### src/rtl/seq_restoring_divider_pkg.sv
// Shared definitions for the sequential restoring divider.
//   state_t : controller states
//   W_DEF   : default operand width
//   CNT_W   : iteration counter width for W_DEF
//   cnt_w() : counter width for an arbitrary operand width
package seq_restoring_divider_pkg;

  typedef enum logic [1:0] {
    IDLE = 2'd0,
    CALC = 2'd1,
    DONE = 2'd2
  } state_t;

  localparam int W_DEF = 8;
  localparam int CNT_W = $clog2(W_DEF);

  // The counter runs W-1 down to 0, so clog2(W) bits suffice.
  // Floor at 1 bit so a degenerate width still elaborates.
  function automatic int cnt_w(input int w);
    return (w > 1) ? $clog2(w) : 1;
  endfunction

endpackage

### src/rtl/seq_restoring_divider_div_step.sv
// One restoring-division iteration (purely combinational).
//   r_in    : partial remainder from the previous iteration (W+1 bits)
//   bit_in  : next dividend bit, MSB first
//   divisor : W-bit divisor
//   r_out   : partial remainder after the trial subtraction
//   q_bit   : quotient bit produced by this iteration
module seq_restoring_divider_div_step
  import seq_restoring_divider_pkg::*;
#(
  parameter int W = W_DEF
) (
  input  logic [W:0]   r_in,
  input  logic         bit_in,
  input  logic [W-1:0] divisor,
  output logic [W:0]   r_out,
  output logic         q_bit
);

  logic [W:0] t;
  logic [W:0] d;

  // r_in is always below the divisor, so its top bit is zero and
  // shifting in one bit cannot exceed W+1 bits.
  assign t = {r_in[W-1:0], bit_in};
  assign d = {1'b0, divisor};

  assign q_bit = (t >= d);
  assign r_out = q_bit ? (t - d) : t;

  logic unused_rmsb;
  assign unused_rmsb = r_in[W];

endmodule

### src/rtl/seq_restoring_divider.sv
// Multi-cycle unsigned divider: 2W-bit dividend / W-bit divisor,
// one quotient bit per clock, single operation in flight.
//   clk, rst              : clock, async active-high reset
//   in_valid / in_ready   : request handshake (ready only in IDLE)
//   dividend, divisor     : operands, sampled on accept
//   out_valid / out_ready : result handshake (valid only in DONE)
//   quotient, remainder   : result, held until the next result
//   div_by_zero, overflow : error flags for the current result
module seq_restoring_divider
  import seq_restoring_divider_pkg::*;
#(
  parameter int W = W_DEF
) (
  input  logic           clk,
  input  logic           rst,
  input  logic           in_valid,
  output logic           in_ready,
  input  logic [2*W-1:0] dividend,
  input  logic [W-1:0]   divisor,
  output logic           out_valid,
  input  logic           out_ready,
  output logic [W-1:0]   quotient,
  output logic [W-1:0]   remainder,
  output logic           div_by_zero,
  output logic           overflow
);

  localparam int CW = cnt_w(W);

  state_t        state;
  logic [CW-1:0] cnt;
  logic [W:0]    r;    // partial remainder
  logic [W-1:0]  lo;   // remaining dividend bits, consumed MSB first
  logic [W-1:0]  q;    // quotient bits collected so far
  logic [W-1:0]  dvs;  // latched divisor

  logic [W:0]    r_next;
  logic          qbit;
  logic [W-1:0]  q_next;
  logic [W-1:0]  hi;

  assign hi     = dividend[2*W-1:W];
  assign q_next = {q[W-2:0], qbit};

  seq_restoring_divider_div_step #(.W(W)) u_step (
    .r_in    (r),
    .bit_in  (lo[W-1]),
    .divisor (dvs),
    .r_out   (r_next),
    .q_bit   (qbit)
  );

  always_ff @(posedge clk or posedge rst) begin
    if (rst) begin
      state       <= IDLE;
      in_ready    <= 1'b1;
      out_valid   <= 1'b0;
      quotient    <= '0;
      remainder   <= '0;
      div_by_zero <= 1'b0;
      overflow    <= 1'b0;
      cnt         <= '0;
      r           <= '0;
      lo          <= '0;
      q           <= '0;
      dvs         <= '0;
    end else begin
      case (state)
        IDLE: begin
          if (in_valid && in_ready) begin
            in_ready <= 1'b0;
            dvs      <= divisor;
            if (divisor == '0) begin
              state       <= DONE;
              div_by_zero <= 1'b1;
              overflow    <= 1'b0;
              quotient    <= '1;
              remainder   <= dividend[W-1:0];
            end else if (hi >= divisor) begin
              // Quotient would need more than W bits.
              state       <= DONE;
              div_by_zero <= 1'b0;
              overflow    <= 1'b1;
              quotient    <= '1;
              remainder   <= dividend[W-1:0];
            end else begin
              state <= CALC;
              r     <= {1'b0, hi};
              lo    <= dividend[W-1:0];
              q     <= '0;
              cnt   <= CW'(W - 1);
            end
          end
        end

        CALC: begin
          r  <= r_next;
          lo <= lo << 1;
          q  <= q_next;
          if (cnt == '0) begin
            state       <= DONE;
            out_valid   <= 1'b1;
            quotient    <= q_next;
            remainder   <= r_next[W-1:0];
            div_by_zero <= 1'b0;
            overflow    <= 1'b0;
          end else begin
            cnt <= cnt - CW'(1);
          end
        end

        DONE: begin
          // Error results enter DONE straight from IDLE with their
          // outputs already loaded; valid follows one cycle later.
          if (!out_valid) begin
            out_valid <= 1'b1;
          end else if (out_ready) begin
            state     <= IDLE;
            out_valid <= 1'b0;
            in_ready  <= 1'b1;
          end
        end

        default: begin
          state     <= IDLE;
          in_ready  <= 1'b1;
          out_valid <= 1'b0;
        end
      endcase
    end
  end

endmodule
### config.mk
export PLATFORM = ihp-sg13g2
export DESIGN_NAME = seq_restoring_divider
export DESIGN_NICKNAME = d
export VERILOG_FILES = /design/src/rtl/seq_restoring_divider_pkg.sv /design/src/rtl/seq_restoring_divider_div_step.sv /design/src/rtl/seq_restoring_divider.sv
export SDC_FILE = /design/constraint.sdc
export NUM_CORES = 1
export LEC_CHECK = 0
export ABC_CLOCK_PERIOD_IN_PS = 3450
export BUFFER_PORTS_ARGS = -buffer_cell sg13g2_buf_4
export CELL_PAD_IN_SITES_DETAIL_PLACEMENT = 1
export CELL_PAD_IN_SITES_GLOBAL_PLACEMENT = 1
export CORE_UTILIZATION = 50
export DETAILED_ROUTE_END_ITERATION = 10
export PLACE_DENSITY_LB_ADDON = 0.1
export SKIP_LAST_GASP = 1
export SYNTH_ARGS = -nofsm -noshare
export SYNTH_HDL_FRONTEND = slang
export SYNTH_HIERARCHICAL = 1
export SYNTH_SLANG_ARGS = --single-unit
### constraint.sdc
create_clock -name clk -period 3.45 [get_ports clk]
set_clock_uncertainty 0.2 [all_clocks]
set_input_delay 0.69 -clock clk [delete_from_list [all_inputs] [get_ports clk]]
set_output_delay 0.69 -clock clk [all_outputs]
set_load 0.03 [all_outputs]
==> metrics.csv, run 1 <==
metric,value,unit
WP data arrival,2.15,ns
achievable frequency,448,MHz
CTS tree,built,
max-fanout violation count,0,
Pwr per Cell Area,425,mW/mm^2
I/O Buffers,47,
die area,0.0197,mm^2
FILL cells,681,
Via-to-Cell Ratio,6.44,
DP HPWL,8610,um
clock buffer depth,2,
Metal4 global-route usage,0,%
synthesized area,0.00554,mm^2
Die W,140,um
CTS hold repair buffers,0,
first-pass GRT wire length,17000,um
cell mode on critical path,buf_1,
total gr overflow,0,
Hold WC Path Type,reg2reg,
Reg area,0.00274,mm^2
Tap Cells,0,
Max Cap Violations,0,
most frequent cells in the layout,"56 x buf_4, 56 x dfrbpq_1, 54 x mux2_1",
status,finished clean,
Post-Syn Instances,299,
Hold Fails Final Rpt,0,
Placer Congestion,0.472,
CP Capture Type,flip-flop,
GRT Metal2 Usage,21.2,%
clk slew on worst S/H paths,0.05,ns
routed wire length,10700,um
largest net degree at the start of global routing,9,
row count,27,
Lkg Pwr,0.277,uW
Clock Latency Late Sink,0.24,ns
crit-path max FO,8,
Clock Tree Root,buf_4,
Metal4 wire len,108,um
Period minus WS final,2.23,ns
NetSw,816,uW
Cells after DPL,354,
Final Cycle Share,64.7,%
Ant. Diodes,0,
Die Y,140,um
Int Pwr,1890,uW
Metal2 WL,6190,um
fin area,0.00637,mm^2
fin cells,363,
CTS H-Tree Depth,3,
Layout area overhead,15.1,%
Initial DRC Count,185,
WP data required,3.37,ns
"Buf+Inv Stages, Crit Path",3,
Metal3 wire len,4430,um
Setup TNS,0,ns
Antenna Nets Post-Route,0,
Post-CTS Setup Repair Bufs,0,
total power draw,2710,uW
crit path kind,in2reg,
syn nets,327,
"Slew Viols, Final",0,
Setup Viol. Count Final,0,
DR WL/cell,29.5,um
share of layout cells above drive strength 1,17.6,%
unrepaired setup endpoints after global routing,false,
worst-margin pin slew,0.448,ns
Initial Utilization,51.9,%
initial antenna violation count,0,
total CTS buffers,9,
Clk network pwr share,8.6,%
Rel. slew slack,82.1,%
vias in the first global route,2514,
Crit-path slowest cell,buf_1,
DR DRC count,0,
routing usage on Metal3,10.9,%
VDD IR max,4.05,mV
drt first pass iters,4,
crit-path cells,"buf_4, nand2b_1, a221oi_1, or2_1, a21oi_1, a21oi_2, buf_1, buf_1, mux2_1",
dpl cell area,0.00624,mm^2
I/O Pins,48,
syn_area_per_cell,18.5,um^2
Multi-input gate area,0.00255,mm^2
post_cts resized,0,
GRT Max-Usage Layer,Metal2,
Vias,2337,
switch share,30.2,%
Final Core Density,59.7,%
CP startpoint kind,primary input,
max incr delay on CP,0.27,ns
nets,393,
Comb power frac,38.3,%
core footprint,0.0107,mm^2
YS warnings,4,
CTS sink cnt,56,
CP top delay family,buffers and inverters,
share of power burned in registers,53.1,%
GRT Overall Usage,7.71,%
-- area by class of cell --
class	instances	share of cell area (%)
multi-input cells	209	40.1
flip-flops and latches	56	43.1
inverters	23	1.96
clock buffers	9	2.05
repair buffers	66	12.9
-- sequential cells by signal, summed over array words and instances, names as in the netlist, 2 cells and up --
signal,cells
quotient,8
cnt,3
q,7
lo,8
r,8
dvs,8
state,2
remainder,8
-- through the flow --
step	worst slack (ns)	hold slack, ns
global placement	1.04	0.0689
CTS	1.24	0.0949
global route	1.08	0.117
floorplan	1.37	0.0625
detailed placement	0.990	0.0746
finish	1.22	0.0917
-- path summary, 6_finish.rpt --
check | start | to | slack [ns] | cells after the start
max in group asynchronous | rst | lo[1] | 1.91 | 4
min in group asynchronous | rst | cnt[0] | 0.60 | 2
worst min-delay path | q[3] | q[4] | 0.09 | 2
worst min register to register | q[3] | q[4] | 0.09 | 2
worst max register to register | r[1] | r[6] | 1.24 | 9
worst max-delay path | dividend[14] | lo[6] | 1.22 | 9
-- routing by layer --
metal | up-vias | part of all wire (%)
Metal1 | 1221 | -
Metal2 | 1092 | 58
Metal3 | 24 | 41
Metal4 | 0 | 1.0
Metal5 | - | 0
-- power groups by stage --
stage	Clock [uW]	Combinational, uW	Sequential [uW]
after floorplan	0	687	1490
after global placement	0	1010	1440
after detailed placement	0	1040	1450
after CTS	242	1050	1440
after global routing	264	1130	1460
final	232	1040	1440
-- tightest hold or removal path, stage by stage, from the launching register on --
cell and delay (ns):
dfrbpq_1 0.19, nand2_1 0.04, o21ai_1 0.04
(Power assumes the default switching activity.)
==> inputs of run 2 (changes only) <==
--- a/config.mk
+++ b/config.mk
@@ -5,11 +5,11 @@
 export SDC_FILE = /design/constraint.sdc
 export NUM_CORES = 1
 export LEC_CHECK = 0
-export ABC_CLOCK_PERIOD_IN_PS = 3450
+export ABC_CLOCK_PERIOD_IN_PS = 1980
 export BUFFER_PORTS_ARGS = -buffer_cell sg13g2_buf_4
 export CELL_PAD_IN_SITES_DETAIL_PLACEMENT = 1
 export CELL_PAD_IN_SITES_GLOBAL_PLACEMENT = 1
-export CORE_UTILIZATION = 50
+export CORE_UTILIZATION = 42
 export DETAILED_ROUTE_END_ITERATION = 10
 export PLACE_DENSITY_LB_ADDON = 0.1
 export SKIP_LAST_GASP = 1
==> constraint.sdc (replaced) <==
create_clock -name clk -period 1.98 [get_ports clk]
set_clock_uncertainty 0.2 [all_clocks]
set_input_delay 0.396 -clock clk [delete_from_list [all_inputs] [get_ports clk]]
set_output_delay 0.396 -clock clk [all_outputs]
set_load 0.03 [all_outputs]
==> run 2 against run 1 <==
Effect of this change: total power is 76% higher; sequential share of layout area decreased by 0.93 points; design area grew 2.5%; global-route usage fell by 0.68 points; critical path type is now reg2reg; largest cell class unchanged; highest routed layer unchanged.
==> metrics.csv, run 2 (same netlist as run 1, synthesis figures left out) <==
metric,value,unit,change
CTS hold repair buffers,0,,unchanged
Final Cycle Share,93.5,%,
Setup Viol. Count Final,0,,unchanged
first-pass GRT wire length,17600,um,+4.0%
Die W,150,um,+6.8%
status,finished clean,,
clk slew on worst S/H paths,0.05,ns,about the same
nets,409,,+4.1%
WP data required,1.90,ns,-1.47 ns
initial antenna violation count,0,,unchanged
CP startpoint kind,flip-flop,,
largest net degree at the start of global routing,9,,unchanged
DR DRC count,0,,unchanged
"Worst Setup Slack, final",0.128,ns,-1.09 ns
vias in the first global route,2642,,+5.1%
Lkg Pwr,0.409,uW,+48%
Place WS,0.103,ns,-0.887 ns
die area,0.0224,mm^2,+14%
total gr overflow,0,,unchanged
Initial DRC Count,135,,-27%
Ant. Diodes,0,,unchanged
crit path kind,reg2reg,,
drt first pass iters,4,,unchanged
Max Cap Violations,0,,unchanged
Initial Utilization,42.7,%,-9.1 points
Metal2 WL,5850,um,-5.5%
Clock Latency Late Sink,0.24,ns,about the same
GRT Overall Usage,7.03,%,-0.68 points
Metal3 wire len,5060,um,+14%
WP data arrival,1.77,ns,-0.38 ns
VDD IR max,8.95,mV,+120%
core footprint,0.0130,mm^2,+21%
Antenna Nets Post-Route,0,,unchanged
Hold WC Path Type,reg2reg,,
share of layout cells above drive strength 1,20.1,%,+2.4 points
Clock Tree Root,buf_4,,
CTS sink cnt,56,,unchanged
max-fanout violation count,0,,unchanged
Pwr per Cell Area,729,mW/mm^2,+72%
CP Capture Type,flip-flop,,
Vias,2349,,+0.51%
routed wire length,11000,um,+2.2%
"leading cell type in the layout, fill and taps excluded",buf_4,,
clock buffer depth,2,,unchanged
most frequent cells in the layout,"57 x buf_4, 54 x mux2_1, 52 x dfrbpq_1",,
"Slew Viols, Final",0,,unchanged
DR WL/cell,28.9,um,-2.1%
Hold Fails Final Rpt,0,,unchanged
I/O Buffers,47,,unchanged
crit-path max FO,5,,-3
Placer Congestion,0.521,,+10%
worst-margin pin slew,0.330,ns,-0.119 ns
Die Y,150,um,+6.8%
Rel. slew slack,86.9,%,+4.7 points
Layout area overhead,17.9,%,
Tap Cells,0,,unchanged
DR top layer,Metal4,,
row count,30,,+11%
total CTS buffers,9,,unchanged
Via-to-Cell Ratio,6.20,,-3.7%
Setup TNS,0,ns,unchanged
DP HPWL,8840,um,+2.7%
CTS H-Tree Depth,3,,unchanged
I/O Pins,48,,unchanged
Metal4 wire len,53,um,-51%
achievable frequency,540,MHz,
CTS tree,built,,
Period minus WS final,1.85,ns,
-- run 2: where the power goes --
part | total, uW | switching (uW) | internal [uW]
combinational | 1880 | 924 | 955
sequential | 2480 | 245 | 2230
clock | 403 | 235 | 168
total | 4760 | 1400 | 3350
-- run 2: stage by stage --
step           area, um^2  util, %  total power [uW]  hold WS, ns  std cells
4_1_cts              6480     50.0              4750       0.0904        373
2_1_floorplan        5540        -              3800       0.0625        299
5_1_grt              6530     50.4              5070        0.119        379
3_5_place_dp         6350     49.0              4350       0.0723        364
6_report             6530     50.4              4760       0.0872        379
3_3_place_gp         6350     49.0              4310       0.0661        364
-- run 2: area by class of cell --
class                           count  area [um^2]
Timing Repair Buffer               82          971
Multi-Input combinational cell    209         2550
Clock buffer                        9          131
Sequential cell                    56         2750
Fill cell                         848         6420
Inverter                           23          125
-- run 2: worst max-delay path, cell delays in order (launching register included) --
cell and delay [ns]:
dfrbpq_1 0.24, nor2b_1 0.13, o21ai_1 0.11, a21o_2 0.17, buf_1 0.11, a21oi_1 0.12, or3_1 0.11, nand4_1 0.14
xnor2_1 0.15, mux2_1 0.13, mux2_1 0.11
-- run 2: timing repair --
action                                  4_1_cts  5_1_grt
setup buffers                                 0        6
resized for setup                             0        4
endpoints found under the hold margin         0        0
endpoints found under the setup margin        0       14
-- run 2: worst paths after layout --
path / startpoint / end / slack [ns] / cells after the start
max: dvs[1] / remainder[6] / 0.13 / 10
min: q[2] / q[3] / 0.09 / 2
min reg2reg: q[2] / q[3] / 0.09 / 2
min in group asynchronous: rst / remainder[0] / 0.34 / 2
max reg2reg: dvs[1] / remainder[6] / 0.13 / 10
max in group asynchronous: rst / lo[6] / 0.85 / 4
-- run 2: per-layer routing --
metal	track usage, %	vias up
Metal4	0	0
Metal3	11.4	14
Metal1	-	1252
Metal2	17.4	1083
Metal5	0	-
==> inputs of run 3 (changes only) <==
--- a/config.mk
+++ b/config.mk
@@ -5,12 +5,13 @@
 export SDC_FILE = /design/constraint.sdc
 export NUM_CORES = 1
 export LEC_CHECK = 0
+export ABC_AREA = 1
 export ABC_CLOCK_PERIOD_IN_PS = 1980
-export BUFFER_PORTS_ARGS = -buffer_cell sg13g2_buf_4
 export CELL_PAD_IN_SITES_DETAIL_PLACEMENT = 1
 export CELL_PAD_IN_SITES_GLOBAL_PLACEMENT = 1
-export CORE_UTILIZATION = 42
+export CORE_UTILIZATION = 44
 export DETAILED_ROUTE_END_ITERATION = 10
+export DONT_BUFFER_PORTS = 1
 export PLACE_DENSITY_LB_ADDON = 0.1
 export SKIP_LAST_GASP = 1
 export SYNTH_ARGS = -nofsm -noshare
==> run 3 against run 2 <==
Effect of this change: die area rose by 0.92%; global-route usage grew 0.43 points; utilization fell by 3.0 points; via count rose by 14%; clock power increased by 2%; critical path type unchanged.
==> metrics.csv, run 3 <==
metric,value,unit,change
first-pass GRT wire length,18900,um,+7.4%
hold depth,2,,unchanged
vias in the first global route,2881,,+9.0%
worst-margin pin slew,0.287,ns,-0.0428 ns
core footprint,0.0131,mm^2,+0.84%
Post-Syn Instances,396,,+32%
CP top delay family,simple AND/OR/NAND/NOR gates,,
synthesized area,0.00587,mm^2,+6.0%
clk slew on worst S/H paths,0.06,ns,about the same
"Buf+Inv Stages, Crit Path",3,,+2
DP HPWL,9300,um,+5.2%
Reg area,0.00275,mm^2,about the same
Tap Cells,0,,unchanged
die area,0.0227,mm^2,+0.92%
max incr delay on CP,0.21,ns,-0.03 ns
Pwr per Cell Area,879,mW/mm^2,+21%
Lkg Pwr,0.410,uW,+0.43%
flop2flop setup slack,0.05,ns,-0.08 ns
hold path endpoint,dvs[2],,
Vias,2669,,+14%
Max Cap Violations,0,,unchanged
most frequent cells in the layout,"66 x nand2_1, 53 x dfrbpq_1, 44 x buf_1",,
crit-path cells,"inv_2, nor2_2, o21ai_1, nand2_1, nand2_2, nand2_2, nand2_2, nand2_2, nand2_2, nand2_2, nand3_1, nand3_1, nand3_1, buf_2, o21ai_1, inv_1, o21ai_1, nand3_1, nand2_1",,
R2R Path End,remainder[6],,
Clock Tree Root,buf_4,,
Final Core Density,47.4,%,-3.0 points
CTS sink cnt,56,,unchanged
Ant. Diodes,0,,unchanged
Initial DRC Count,145,,+7.4%
CTS H-Tree Depth,3,,unchanged
syn_area_per_cell,14.8,um^2,-20%
CTS hold repair buffers,0,,unchanged
unrepaired setup endpoints after global routing,true,,
hold_ws,0.0723,ns,-0.0149 ns
Antenna Nets Post-Route,0,,unchanged
Multi-input gate area,0.00258,mm^2,+1.2%
WP data required,1.90,ns,about the same
Layout area overhead,5.53,%,
CP startpoint kind,flip-flop,,
VDD IR max,8.44,mV,-5.6%
I/O Pins,48,,unchanged
"Slew Viols, Final",0,,unchanged
GRT Overall Usage,7.45,%,+0.43 points
nets,472,,+15%
Die Y,151,um,+0.46%
Cells after DPL,421,,+16%
Period minus WS final,1.93,ns,+0.0805 ns
Setup Viol. Count Final,0,,unchanged
share of layout cells above drive strength 1,19.7,%,-0.37 points
initial antenna violation count,0,,unchanged
FILL cells,945,,+11%
crit-path max FO,6,,+1
max-fanout violation count,0,,unchanged
Die W,151,um,+0.46%
Hold WC Path Type,in2reg,,
drt first pass iters,4,,unchanged
Clock Latency Late Sink,0.24,ns,about the same
Crit-path slowest cell,dfrbpq_2,,
largest net degree at the start of global routing,9,,unchanged
Rel. slew slack,88.6,%,+1.7 points
DR DRC count,0,,unchanged
fin cells,442,,+17%
achievable frequency,517,MHz,-4.2%
CP Capture Type,flip-flop,,
clock buffer depth,2,,unchanged
Hold Fails Final Rpt,0,,unchanged
DR WL/cell,26.9,um,-6.8%
crit path kind,reg2reg,,
cell mode on critical path,nand2_2,,
total power draw,5450,uW,+14%
Final Cycle Share,97.6,%,+4.1 points
"leading cell type in the layout, fill and taps excluded",nand2_1,,
Setup TNS,0,ns,unchanged
HP Start,divisor[2],,
Placer Congestion,0.498,,-4.4%
row count,30,,unchanged
YS warnings,4,,unchanged
routed wire length,11900,um,+8.7%
I/O Buffers,0,,-100%
Via-to-Cell Ratio,6.04,,-2.6%
status,finished clean,,
Initial Utilization,44.9,%,+2.2 points
total CTS buffers,9,,unchanged
total gr overflow,0,,unchanged
r2r startpoint,dvs[0],,
WP data arrival,1.85,ns,+0.08 ns
syn nets,424,,+30%
Worst R2R Path Depth,19,,+9
CTS tree,built,,
-- run 3: cell count changes in the layout (fill, tap and decap cells not counted), moves of 12 or more --
cell | before | now
nand2_1 | 16 | 66
nand3_1 | 7 | 42
buf_4 | 57 | 10
o21ai_1 | 21 | 41
nand2_2 | 0 | 39
buf_1 | 27 | 44
mux2_1 | 54 | 1
inv_1 | 23 | 36
a21oi_1 | 9 | 21
-- run 3: repair_timing --
| action | CTS | global route |
|---|---|---|
| setup buffers | 1 | 11 |
| setup endpoints to repair | 4 | 16 |
| resized for setup | 1 | 13 |
| pin swaps | 0 | 11 |
-- run 3: final cells by class --
cell class | count | share of cell area, %
clock buffer | 9 | 2.11
sequential | 56 | 44.4
timing repair buffer | 55 | 7.32
multi-input combinational | 277 | 41.7
inverter | 45 | 4.51
-- run 3: report_power, final --
group,internal (uW),switching (uW),total (uW)
clock network,168,243,411
registers,2300,423,2720
logic,916,1390,2310
total,3390,2060,5450
-- run 3: worst register-to-register path, stage delays in order (launching register included) --
cell and delay [ns]:
dfrbpq_2 0.21, inv_2 0.03, nor2_2 0.06, o21ai_1 0.09
nand2_1 0.07, nand2_2 0.06, nand2_2 0.04, nand2_2 0.06
nand2_2 0.04, nand2_2 0.06, nand2_2 0.04, nand3_1 0.12
nand3_1 0.07, nand3_1 0.13, buf_2 0.15, o21ai_1 0.09
inv_1 0.06, o21ai_1 0.10, nand3_1 0.10, nand2_1 0.04
-- run 3: stage by stage --
step	cell area, um^2	setup WS [ns]
after floorplan	5870	0.195
after global placement	5930	0.0950
after detailed placement	5930	-0.0190
after CTS	6070	0.000992
after global routing	6200	-0.109
final	6200	0.0476
-- run 3: worst max-delay path by stage --
stage / cells after the start / to / start
after floorplan: 1 / cnt[0] / rst
after global placement: 19 / remainder[1] / dvs[0]
after CTS: 21 / remainder[0] / dvs[0]
after detailed placement: 21 / remainder[0] / dvs[0]
after global routing: 21 / remainder[0] / dvs[1]
final: 19 / remainder[6] / dvs[0]
-- run 3: layer usage --
| layer | vias to the layer above | GRT usage, % | wire length (um) |
|---|---|---|---|
| Metal5 | - | 0 | 0 |
| Metal4 | 0 | 0 | 157 |
| Metal3 | 24 | 11.4 | 5000 |
| Metal2 | 1234 | 19.2 | 6750 |
| Metal1 | 1411 | - | - |
